`src/rtl/muldiv_unit.sv`:
```
`default_nettype none
// ============================================================================
//  Module   : muldiv_unit
//  Purpose  : 32-bit iterative multiply/divide unit with HI/LO result registers
//  Revision : 1.0 - initial release
// ============================================================================
module muldiv_unit (
    input  logic        clk,
    input  logic        reset_n,
    input  logic        start,
    input  logic [1:0]  op,
    input  logic [31:0] A,
    input  logic [31:0] B,
    input  logic        mthi,
    input  logic        mtlo,
    output logic [31:0] HI,
    output logic [31:0] LO,
    output logic        busy,
    output logic        done,
    output logic        dbz
);

    localparam logic [1:0] S_IDLE = 2'd0;
    localparam logic [1:0] S_RUN  = 2'd1;
    localparam logic [1:0] S_FIX  = 2'd2;

    logic [1:0]  state_q, state_d;
    logic [4:0]  cnt_q, cnt_d;
    logic [1:0]  op_q, op_d;
    logic [63:0] acc_q, acc_d;
    logic [31:0] opb_q, opb_d;
    logic [32:0] rem_q, rem_d;
    logic [31:0] quot_q, quot_d;
    logic        neg_q, neg_d;
    logic        rneg_q, rneg_d;
    logic        dbzp_q, dbzp_d;
    logic [31:0] hi_q, hi_d;
    logic [31:0] lo_q, lo_d;
    logic        done_q, done_d;
    logic        dbz_q, dbz_d;

    logic        w_signed;
    logic        w_is_div;
    logic [31:0] w_a_mag;
    logic [31:0] w_b_mag;
    logic [32:0] w_sum;
    logic [33:0] w_shift;
    logic [33:0] w_diff;
    logic [63:0] w_prod;

    assign w_signed = ~op[0];
    assign w_is_div = op[1];
    assign w_a_mag  = (w_signed && A[31]) ? (~A + 32'd1) : A;
    assign w_b_mag  = (w_signed && B[31]) ? (~B + 32'd1) : B;

    // Shift-add: add multiplicand into the upper half, then shift right with carry.
    assign w_sum    = {1'b0, acc_q[63:32]} + (acc_q[0] ? {1'b0, opb_q} : 33'd0);
    // Restoring divide: shift next dividend bit in, keep difference if non-negative.
    assign w_shift  = {rem_q, quot_q[31]};
    assign w_diff   = w_shift - {2'b00, opb_q};
    assign w_prod   = neg_q ? (~acc_q + 64'd1) : acc_q;

    always_comb begin
        state_d = state_q;
        cnt_d   = cnt_q;
        op_d    = op_q;
        acc_d   = acc_q;
        opb_d   = opb_q;
        rem_d   = rem_q;
        quot_d  = quot_q;
        neg_d   = neg_q;
        rneg_d  = rneg_q;
        dbzp_d  = dbzp_q;
        hi_d    = hi_q;
        lo_d    = lo_q;
        done_d  = 1'b0;
        dbz_d   = 1'b0;
        case (state_q)
            S_IDLE: begin
                if (mthi || mtlo) begin
                    if (mthi) hi_d = A;
                    if (mtlo) lo_d = A;
                end else if (start) begin
                    op_d   = op;
                    neg_d  = w_signed & (A[31] ^ B[31]);
                    rneg_d = w_signed & w_is_div & A[31];
                    acc_d  = {32'd0, w_a_mag};
                    quot_d = w_a_mag;
                    opb_d  = w_b_mag;
                    rem_d  = 33'd0;
                    cnt_d  = 5'd0;
                    dbzp_d = w_is_div && (B == 32'd0);
                    state_d = (w_is_div && (B == 32'd0)) ? S_FIX : S_RUN;
                end
            end
            S_RUN: begin
                if (op_q[1]) begin
                    if (!w_diff[33]) rem_d = w_diff[32:0];
                    else             rem_d = w_shift[32:0];
                    quot_d = {quot_q[30:0], ~w_diff[33]};
                end else begin
                    acc_d = {w_sum, acc_q[31:1]};
                end
                cnt_d = cnt_q + 5'd1;
                if (cnt_q == 5'd31) state_d = S_FIX;
            end
            S_FIX: begin
                state_d = S_IDLE;
                done_d  = 1'b1;
                dbz_d   = dbzp_q;
                if (!dbzp_q) begin
                    if (op_q[1]) begin
                        lo_d = neg_q  ? (~quot_q + 32'd1) : quot_q;
                        hi_d = rneg_q ? (~rem_q[31:0] + 32'd1) : rem_q[31:0];
                    end else begin
                        hi_d = w_prod[63:32];
                        lo_d = w_prod[31:0];
                    end
                end
            end
            default: state_d = S_IDLE;
        endcase
    end

    always_ff @(posedge clk or negedge reset_n) begin
        if (!reset_n) begin
            state_q <= S_IDLE;
            cnt_q   <= 5'd0;
            op_q    <= 2'd0;
            acc_q   <= 64'd0;
            opb_q   <= 32'd0;
            rem_q   <= 33'd0;
            quot_q  <= 32'd0;
            neg_q   <= 1'b0;
            rneg_q  <= 1'b0;
            dbzp_q  <= 1'b0;
            hi_q    <= 32'd0;
            lo_q    <= 32'd0;
            done_q  <= 1'b0;
            dbz_q   <= 1'b0;
        end else begin
            state_q <= state_d;
            cnt_q   <= cnt_d;
            op_q    <= op_d;
            acc_q   <= acc_d;
            opb_q   <= opb_d;
            rem_q   <= rem_d;
            quot_q  <= quot_d;
            neg_q   <= neg_d;
            rneg_q  <= rneg_d;
            dbzp_q  <= dbzp_d;
            hi_q    <= hi_d;
            lo_q    <= lo_d;
            done_q  <= done_d;
            dbz_q   <= dbz_d;
        end
    end

    assign HI   = hi_q;
    assign LO   = lo_q;
    assign busy = (state_q != S_IDLE);
    assign done = done_q;
    assign dbz  = dbz_q;

endmodule
`default_nettype wire

```
`config.mk`:
```
export PLATFORM = ihp-sg13g2
export DESIGN_NAME = muldiv_unit
export DESIGN_NICKNAME = d
export VERILOG_FILES = /design/src/rtl/muldiv_unit.sv
export SDC_FILE = /design/constraint.sdc
export NUM_CORES = 1
export LEC_CHECK = 0
export BUFFER_PORTS_ARGS = -buffer_cell sg13g2_buf_2
export CORE_UTILIZATION = 40
export DETAILED_ROUTE_END_ITERATION = 7
export PLACE_DENSITY = 0.61
export SLEW_MARGIN = 20
export SYNTH_ARGS = -nofsm -noshare
export SYNTH_HDL_FRONTEND = slang
export SYNTH_SLANG_ARGS = --single-unit
```
`constraint.sdc`:
```
create_clock -name clk -period 3.6 [get_ports clk]
set_clock_uncertainty 0.15 [all_clocks]
set_input_delay 0.36 -clock clk [delete_from_list [all_inputs] [get_ports clk]]
set_output_delay 0.36 -clock clk [all_outputs]
set_load 0.01 [all_outputs]
```
======== Word-level counts from Yosys, hierarchy flattened ========
Index checks and enable logic that the tools add are counted.
cells by class
  add/subtract/negate cells ............... 8
  eq/ne operators ......................... 12
  mux-type cells .......................... 39
  bitwise logic cells ..................... 12
  reduce and logical (&&, ||, !) cells .... 16
operators with widths
  operator               count
  $mux 32                16
  $mux 64                4
  $pmux 32 s2            3
  $mux 33                4
  $add 32x1->32 const B  4
  $not 32->32            4
  $pmux 64 s2            1
  $pmux 33 s2            1
  $add 64x1->64 const B  1
  $not 64->64            1
  $sub 34x32->34         1
  $add 32x32->33         1
  $logic_not 32->1       1
  $ne 2x2->1 const B     9
  $reduce_and 4->1       4
  $mux 5                 2
  $pmux 5 s2             1
  $reduce_and 3->1       3
  $mux 2                 4
  $reduce_bool 2->1      3
  $add 5x1->5 const B    1
  $eq 5x5->1 const B     1
  $pmux 2 s2             1
  $and 1x1->1            3
  other kinds (8)        13
word-level totals
  register bits ........................... 239
  input bits .............................. 71
  output and inout port bits .............. 67
  logic and storage cells ................. 101

======== Longest topological paths before layout ========
Gate-level depths: netlist of the first run.
  word-level depth ........................ 6
  gate-level depth with buffers ........... 21

======== Least setup slack after synthesis of the first run ========
Ideal clock, no wire load.
  path kind ............................... input to register
  from .................................... in A[2]
  to ...................................... reg acc_q[29]
  setup time .............................. 119 ps
  data arrival time ....................... 2378 ps
  required time ........................... 3331 ps
  setup slack ............................. 953 ps
  cell stages on the path ................. 18
  buffers on the path ..................... 5
  cells stage by stage .................... buf_4 > nor4_2 > and4_1 > buf_8 > and4_1 > buf_1 > and4_1 > buf_2 > nand4_1 > buf_2 > nor4_2 > nor2b_2 > nor2b_1 > nand2b_2 > o21ai_1 > xor2_1 > a21oi_1 > a21o_1
between the ends
  word-level cells in the longest chain between the ends .. 6
RTL lines
  what                    RTL line  source
  start: declaration      12        input logic [31:0] A,
  $not 32->32             53        assign w_a_mag = (w_signed && A[31]) ? (~A + 32'd1) : A;
  $add 32x1->32           53
  $mux 32                 53
  $mux 64                 83        end else if (start) begin
  $mux 64                 80        if (mthi || mtlo) begin
  $pmux 64 s2             78        case (state_q)
  end signal: assignment  130       acc_q <= 64'd0;
  end signal: assignment  145       acc_q <= acc_d;
  end: declaration        30        logic [63:0] acc_q, acc_d;
Every way passes these cells. The select of a mux whose other input is x is not followed.
A chain may end at the register's enable or synchronous reset.

======== Worst setup path after layout of the first run ========
  from .................................... reg acc_q[1]
  to ...................................... reg hi_q[8], in the netlist HI[8]
between the ends
  word-level cells in the longest chain between the ends .. 6
RTL lines
  what                    RTL line  source
  $not 64->64             61        assign w_prod = neg_q ? (~acc_q + 64'd1) : acc_q;
  $add 64x1->64           61
  $mux 64                 61
  $mux 32                 112       if (op_q[1]) begin
  $mux 32                 111       if (!dbzp_q) begin
  $pmux 32 s2             78
  end signal: assignment  152       hi_q <= hi_d;
  end: declaration        37        logic [31:0] hi_q, hi_d;
Every way passes these cells. The select of a mux whose other input is x is not followed.

==> results_dict.tcl, run 1 <==
set metrics [dict create \
    fin_setup_tns_ps 0 \
    h-tree-depth 3 \
    ctsHoldBuffers 0 \
    ctsResizeCount 0 \
    fin_crit_sh 0.843 \
    power_leakage_nw 3300 \
    ios 138 \
    cts_buffer_depth 3 \
    grt_pass1_wl_um 127000 \
    totalWireLength_um 82700 \
    rsz0062_at_grt "false" \
    port_buffers 137 \
    antenna_found_initial 0 \
    vias 18441 \
    drc 0 \
    hold_path_class "flop to flop" \
    peakVddDrop_mv 11.8 \
    yosysTopAreaCell "dfrbpq_1" \
    synthTopCellsByArea "dfrbpq_1, o21ai_1, xnor2_1" \
    cts_setup_buffers 0 \
    die_h_um 332 \
    status "complete, no violations" \
    clk_pin_slew_worst_paths_ps 20 \
    fin_util 0.425 \
    syn_area_per_cell_um2 12.9 \
    vias_per_cell 6.57 \
    fin_nets 2878 \
    setup_viol 0 \
    drt_first_iter_violations 1285 \
    path_class "flop to flop" \
    taps 0 \
    grt_start_max_net_pins 9 \
    final_cell_mix "o21ai_1, nand2_1, buf_1" \
    whs_path_depth 2 \
    drv_cap 0 \
    p_total_mw 15.7 \
    drive_gt1_frac 0.0762 \
    slew_violations 0 \
    avgRoutedWirePerCell_um 29.4 \
    cts_tree "done" \
    slew_headroom 0.796 \
    area_growth_pct 5.36 \
    power_density_mw_per_mm2 422 \
    critPathArrivalTime_ps 3010 \
    worst_slew_pin_slew_ps 512 \
    cts_buffers 39 \
    ys.warnings.count 1 \
    dp_hpwl_um 67800 \
    r2r_cells 14 \
    layout_min_cycle_time_ps 3040 \
    ys_seq_area_frac 0.331 \
    first_pass_iters 4 \
    die_w_um 332 \
    insertion_delay_ps 260 \
    clock_sinks 238 \
    whs_ps 130 \
    cp_data_required_time_ps 3580 \
    startpoint_type "flop" \
    syn_nets 2801 \
    fp-row-count 78 \
    synth_seq_cells 238 \
    syn_inst 2730 \
    end_kind "flop" \
    fp.coreArea_mm2 0.0873 \
    drv_fanout 0 \
    gp_routability_congestion 0.504 \
    synth_cell_types 36 \
    layout_commonest_cell "o21ai_1" \
    crit_fanout 6 \
    die_area_mm2 0.110 \
    drtAntennaViolNets 0 \
    gr-total-overflow 0 \
    antenna_cells 0 \
    grt_pass1_vias 18144 \
    start_util 0.404 \
    synth_area_mm2 0.0353 \
    cts-root-buf "buf_16" \
    finalHoldViolations 0 \
    max_freq_ghz 0.329 \
    ys.flop_type "dfrbpq_1" \
    yosysTopAreaCellShare 0.331 \
    grt_usage 0.0962 \
]
-- synth_stat cells, types with 13 or more instances --
cell / number
or4_1: 14
a21o_1: 24
nor4_2: 13
nand2_1: 319
nor4_1: 27
buf_2: 68
nor2b_1: 31
a21oi_1: 235
or2_1: 42
nor2_1: 254
xnor2_1: 205
xor2_1: 86
dfrbpq_1: 238
nand3_1: 67
nor3_1: 38
and2_1: 36
nand2b_1: 86
or3_1: 21
a221oi_1: 21
nand4_1: 24
buf_1: 262
buf_4: 29
o21ai_1: 353
inv_1: 107
a22oi_1: 67
-- power breakdown --
| group | switching (mW) | internal, mW |
|---|---|---|
| Clock | 0.857 | 1.66 |
| Combinational | 4.17 | 2.91 |
| Sequential | 0.883 | 5.20 |
| Total | 5.91 | 9.77 |
-- registers in the layout (all words and copies together), names as in the netlist --
name	cells
HI	32
LO	32
acc_q	64
cnt_q	5
dbz	1
dbzp_q	1
done	1
neg_q	1
op_q	1
opb_q	32
quot_q	32
rem_q	33
rneg_q	1
state_q	2
-- per-stage QoR --
step,std cells,instance area [um2],setup WS [ps]
after floorplan,2730,35300,953
after global placement,2766,35300,581
after detailed placement,2766,35300,545
after CTS,2808,37100,545
after global routing,2808,37100,243
final,2808,37100,565
-- worst paths after layout --
kind                       startpoint   endpoint  slack (ps)
max reg2reg                  acc_q[1]      HI[8]         560
min                         opb_q[14]  opb_q[14]         130
min in group asynchronous     reset_n  opb_q[28]         240
max in group asynchronous     reset_n  quot_q[9]        2090
max                          acc_q[1]      HI[8]         560
min reg2reg                 opb_q[14]  opb_q[14]         130
-- layout make-up --
type	count	area, um2
clock inverters	1	7.26
fillers	5498	50200
inverters	108	593
flip-flops and latches	238	11700
repair buffers	405	3200
clock buffers	41	1860
multi-input cells	2015	19800
-- cell families after synthesis --
kind of cell | synth area share
compound gates | 0.190
flops | 0.331
simple gates | 0.248
xor+xnor | 0.120
buf+inv | 0.107
mux | 0.00360
-- metal layers --
| layer | part of all wire | vias to the layer above | global-route usage | wire length (um) |
|---|---|---|---|---|
| Metal5 | 0.00056 | - | 0 | 46 |
| Metal2 | 0.49 | 8561 | 0.227 | 40900 |
| Metal3 | 0.46 | 539 | 0.160 | 38100 |
| Metal1 | - | 9335 | - | - |
| Metal4 | 0.044 | 6 | 0.00345 | 3640 |
-- worst max-delay path, cell delays in order (launching register included) --
cell	delay [ps]
dfrbpq_1	210
or3_1	230
or4_1	280
nor4_2	220
nand4_1	400
nor2b_1	260
nand2b_1	260
or2_1	200
or3_1	160
o21ai_1	110
xnor2_1	110
nor2_1	50
a21oi_1	70
a21oi_1	80
o21ai_1	100
No activity file was read; power rests on OpenSTA's default activity.
==> inputs of run 2 (changes only) <==
ABC_AREA = 1   (was unset)
PLACE_DENSITY = 0.63   (was 0.61)
clock period = 2.5 ns   (was 3.6 ns; I/O delays follow)
==> results_dict.tcl, run 2 <==
set metrics [dict create \
    power_density_mw_per_mm2 553 \
    dp_hpwl_um 68200 \
    hold_path_class "input pin to flop" \
    area_growth_pct 29.6 \
    antenna_cells 0 \
    slew_headroom 0.707 \
    finalHoldViolations 0 \
    synth_area_mm2 0.0330 \
    end_kind "flop" \
    clock_sinks 238 \
    insertion_delay_ps 270 \
    avgRoutedWirePerCell_um 25.1 \
    antenna_found_initial 0 \
    clk_pin_slew_worst_paths_ps 20 \
    slew_violations 0 \
    switching_power_mw 8.93 \
    layout_min_cycle_time_ps 3780 \
    totalWireLength_um 90400 \
    start_util 0.406 \
    syn_nets 2728 \
    fp.coreArea_mm2 0.0812 \
    grt_start_max_net_pins 9 \
    cp_data_required_time_ps 2500 \
    yosysTopAreaCell "dfrbpq_1" \
    violations "setup timing" \
    ys.flop_type "dfrbpq_1" \
    cts-root-buf "buf_16" \
    cts_buffer_depth 3 \
    startpoint_type "flop" \
    rsz0062_at_grt "true" \
    die_h_um 322 \
    ys_top_cells_by_count "a21oi_1, inv_1, nand2_1" \
    crit_fanout 2 \
    cts_buffers 39 \
    synthMostInstantiatedCell "a21oi_1" \
    h-tree-depth 3 \
    finalNonFillerCells 3599 \
    power_frac_comb 0.490 \
    p_int_mw 14.7 \
    worst_slew_pin_slew_ps 735 \
    drtAntennaViolNets 0 \
    die_area_mm2 0.104 \
    p_total_mw 23.7 \
    synth_seq_cells 238 \
    setup_viol 130 \
    peakVddDrop_mv 16.1 \
    ys_seq_area_frac 0.353 \
    clock_power_share 0.154 \
    dp_cells 3235 \
    cp_top_family "buffers and inverters" \
    drc 0 \
    synthTopCellsByArea "dfrbpq_1, a21oi_1, o21ai_1" \
    synth_cell_types 34 \
    vias_per_cell 5.99 \
    power_leakage_nw 2660 \
    r2r_cells 47 \
    cts_tree "done" \
    cp_slowest_cell "dfrbpq_2" \
    drive_gt1_frac 0.152 \
    syn_area_per_cell_um2 12.4 \
    grt_usage 0.109 \
    fin_ws_ps -1280 \
    cp.depth 47 \
    path_buf_inv 28 \
    yosysTopAreaCellShare 0.353 \
    largest_reg_flops 64 \
    port_buffers 137 \
    max_freq_ghz 0.265 \
    largest_register "acc_q" \
    ios 138 \
    fp-row-count 75 \
    vias 21556 \
    grt_pass1_wl_um 135000 \
    first_pass_iters 5 \
    fin_crit_sh 1.51 \
    reg_top3 "acc_q (64), rem_q (33)" \
    drt_first_iter_violations 1392 \
    final_cell_mix "buf_1, a21oi_1, inv_1" \
    pre_cts_slack_ps -1110 \
    crit_path_max_incr_delay_ps 180 \
    grt_pass1_vias 20207 \
    drv_fanout 0 \
    critPathArrivalTime_ps 3770 \
    path_class "flop to flop" \
    gr-total-overflow 0 \
    status "finished with violations" \
    ctsHoldBuffers 0 \
    ys.warnings.count 1 \
    swShare 0.377 \
    die_w_um 322 \
    drv_cap 0 \
    taps 0 \
    gp_routability_congestion 0.503 \
    syn_inst 2657 \
    layout_commonest_cell "buf_1" \
    whs_path_depth 3 \
    fin_nets 3669 \
    crit_top_cell "buf_1" \
    pwr-share-seq 0.355 \
]
## run 2: cell types whose count changed in the layout (fill, tap and decap cells not counted), sizes merged, moves of 49 or more
cell	delta
xor2	-68
xnor2	-157
a22oi	+58
buf	+752
o21ai	-100
nand3b	+92
nand3	+125
nand2b	-49
a21oi	+106
inv	+210
## run 2: area by class of cell
type | count | area, um2
fill | 4752 | 38500
multi-input combinational | 1844 | 17800
sequential | 238 | 11700
timing repair buffer | 1157 | 9530
clock buffer | 41 | 1860
inverter | 318 | 1860
clock inverter | 1 | 7.26
## run 2: worst register-to-register path: cells and delay by family (launching register included)
family                 cells  stage delay, ps
buffers and inverters     28            1830
and+or+nand+nor           16            1270
AOI/OAI and AO/OA          3             240
DFF                        1             180
## run 2: final timing paths
| path | endpoint | slack (ps) | startpoint |
|---|---|---|---|
| max | LO[18] | -1280 | quot_q[1] |
| max reg2reg | LO[18] | -1280 | quot_q[1] |
| min | op_q[1] | 50 | op[1] |
| min in group asynchronous | opb_q[30] | 110 | reset_n |
| max in group asynchronous | quot_q[9] | 1390 | reset_n |
| min reg2reg | LO[24] | 140 | LO[24] |
## run 2: cells by family (layout without fill, tap and decap cells)
group	after synthesis	after routing	share of synthesized area
DFF	238	238	0.353
buffers and inverters	575	1517	0.128
xor gates and xnor gates	66	66	0.0290
muxes	1	1	0.000550
AOI/OAI and AO/OA	774	774	0.226
and+or+nand+nor	1003	1003	0.263
## run 2: through the flow
| step | hold slack, ps | TNS, ps | cell area, um2 | util |
|---|---|---|---|---|
| after global placement | 121 | -78370 | 37600 | 0.463 |
| after global routing | 17.3 | -125370 | 42800 | 0.526 |
| after detailed placement | 129 | -87670 | 37600 | 0.463 |
| after CTS | 14.5 | -69690 | 41500 | 0.511 |
| final | 45.3 | -92420 | 42800 | 0.526 |
| after floorplan | 112 | -42100 | 33700 | - |
## run 2: power groups by stage
stage	clock, mW	sequential, mW	combinational (mW)
2_1_floorplan	0	8.03	7.29
3_3_place_gp	0	8.37	10.0
3_5_place_dp	0	8.42	10.3
4_1_cts	3.64	8.40	11.0
5_1_grt	3.79	8.56	12.8
6_report	3.65	8.41	11.6
## run 2: what timing repair did
item | in CTS | in global routing
pin swaps | 59 | 110
endpoints found under the setup margin | 122 | 145
resized for setup | 75 | 111
setup buffers | 237 | 190
## run 2: per-layer routing
layer / global-route usage / routed length (um)
Metal5: 0 / 52
Metal2: 0.264 / 45000
Metal4: 0.0113 / 6700
Metal3: 0.171 / 38700
==> inputs of run 3 (changes only) <==
ABC_AREA = unset   (was 1)
==> results_dict.tcl, run 3 (synthesis results as in run 1) <==
set metrics [dict create \
    p_total_mw 25.0 \
    drt_first_iter_violations 1232 \
    max_freq_ghz 0.374 \
    status "finished with violations" \
    pwr-share-seq 0.339 \
    fp.coreArea_mm2 0.0873 \
    grt_usage 0.101 \
    drv_cap 0 \
    worstPathCellList "nor2b_2, a221oi_1, a21o_2, a21oi_2, buf_1, a21o_2, nand3_1, a21oi_2, o21ai_1, buf_2, buf_1, o21ai_1, a21oi_2, a21o_1, buf_8, buf_2, buf_8, nand3b_1, xnor2_1, o21ai_1" \
    power_density_mw_per_mm2 614 \
    fp-row-count 78 \
    antenna_cells 0 \
    crit_path_max_incr_delay_ps 180 \
    area_growth_pct 15.3 \
    switching_power_mw 9.31 \
    cp_data_required_time_ps 2490 \
    path_class "flop to flop" \
    ios 138 \
    end_kind "flop" \
    die_area_mm2 0.110 \
    start_util 0.404 \
    worst_slew_pin_slew_ps 542 \
    fin_setup_tns_ps -2510 \
    dp_hpwl_um 71000 \
    setup_viol 34 \
    hold_path_class "input pin to flop" \
    p_int_mw 15.6 \
    layout_min_cycle_time_ps 2670 \
    power_frac_comb 0.515 \
    cts-root-buf "buf_16" \
    first_pass_iters 5 \
    startpoint_type "flop" \
    multi_input_area_mm2 0.0202 \
    critPathArrivalTime_ps 2670 \
    cts_tree "done" \
    h-tree-depth 3 \
    grt_pass1_vias 19293 \
    routed.top_layer "Metal5" \
    largest_register "acc_q" \
    violations "setup timing" \
    grt_start_max_net_pins 9 \
    gr-total-overflow 0 \
    swShare 0.373 \
    largest_reg_flops 64 \
    fillers 5411 \
    finish.instance_area_mm2 0.0406 \
    clk_pin_slew_worst_paths_ps 30 \
    wl_metal4_um 4270 \
    drc 0 \
    regArea_mm2 0.0117 \
    fin_crit_sh 1.07 \
    die_w_um 332 \
    power_leakage_nw 3110 \
    wl_metal3_um 39300 \
    port_buffers 137 \
    drv_fanout 0 \
    slew_violations 0 \
    insertion_delay_ps 270 \
    taps 0 \
    grt_pass1_wl_um 133000 \
    drtAntennaViolNets 0 \
    cp_slowest_cell "dfrbpq_1" \
    antenna_found_initial 0 \
    cts_buffer_depth 3 \
    die_h_um 332 \
    clock_power_share 0.146 \
    vias 19740 \
    gp_routability_congestion 0.494 \
    peakVddDrop_mv 13.7 \
    finalHoldViolations 0 \
    fin_ws_ps -174 \
    vias_per_cell 6.27 \
    avgRoutedWirePerCell_um 27.9 \
    reg_top3 "acc_q (64), rem_q (33)" \
    wl_metal2_um 44200 \
    layout_commonest_cell "buf_1" \
    drive_gt1_frac 0.119 \
    fin_util 0.465 \
    place_area_mm2 0.0375 \
    totalWireLength_um 87900 \
    final_cell_mix "buf_1, o21ai_1, nand2_1" \
    pre_cts_slack_ps -282 \
    crit_fanout 5 \
    fin_nets 3217 \
    rsz0062_at_grt "true" \
    clock_sinks 238 \
    cts_buffers 39 \
    slew_headroom 0.784 \
]
run 3: changes by cell type in the layout (fill, tap and decap cells not counted), sizes merged, moves of 58 or more:
cell and change:
buf -414, xnor2 +157, xor2 +68, nand3b -92
a21oi -106, o21ai +100, inv -210, nand3 -125
a22oi -58
run 3: power groups by stage:
stage                     Sequential, mW  Clock [mW]  Combinational [mW]
after floorplan                     7.89           0                8.69
after global placement              8.42           0                11.2
after detailed placement            8.47           0                11.5
after CTS                           8.44        3.65                12.3
after global routing                8.60        3.80                14.1
final                               8.45        3.65                12.9
run 3: path summary, 6_finish.rpt:
path | to | cells past startpoint | startpoint | slack (ps)
worst max-delay path | rem_q[20] | 20 | opb_q[0] | -170
min in group asynchronous | rem_q[26] | 2 | reset_n | 210
worst max register to register | rem_q[20] | 20 | opb_q[0] | -170
worst min register to register | HI[5] | 2 | HI[5] | 130
worst min-delay path | opb_q[16] | 3 | B[16] | 60
max in group asynchronous | quot_q[11] | 5 | reset_n | 1280
run 3: per-layer routing:
| layer | vias to the layer above | track usage |
|---|---|---|
| Metal3 | 652 | 0.164 |
| Metal1 | 10014 | - |
| Metal5 | - | 0 |
| Metal4 | 15 | 0.00352 |
| Metal2 | 9059 | 0.245 |
run 3: repair_timing:
item / in CTS / in global routing
pin swaps: 35 / 98
setup endpoints to repair: 48 / 73
hold buffers: 1 / 0
setup buffers: 31 / 41
hold endpoints to repair: 1 / 0
resized for setup: 65 / 73
run 3: cell type report:
type,count,share of cell area
clock inverters,1,0.000179
clock buffers,41,0.0458
multi-input cells,2015,0.498
flip-flops and latches,238,0.287
inverters,108,0.0147
repair buffers,744,0.155
run 3: critical path: cells and delay by family (launching register included):
kind                   cells  cell delay, ps
AO/OA/AOI/OAI             10            1140
buffers and inverters      6             550
AND/OR/NAND/NOR            3             410
flip-flops                 1             180
XOR/XNOR                   1             110
run 3: per-stage QoR:
| step | hold slack [ps] | std cells |
|---|---|---|
| after global placement | 124 | 3043 |
| after CTS | 8.63 | 3117 |
| after detailed placement | 127 | 3043 |
| after floorplan | 112 | 2730 |
| after global routing | 15.3 | 3147 |
| final | 56.3 | 3147 |
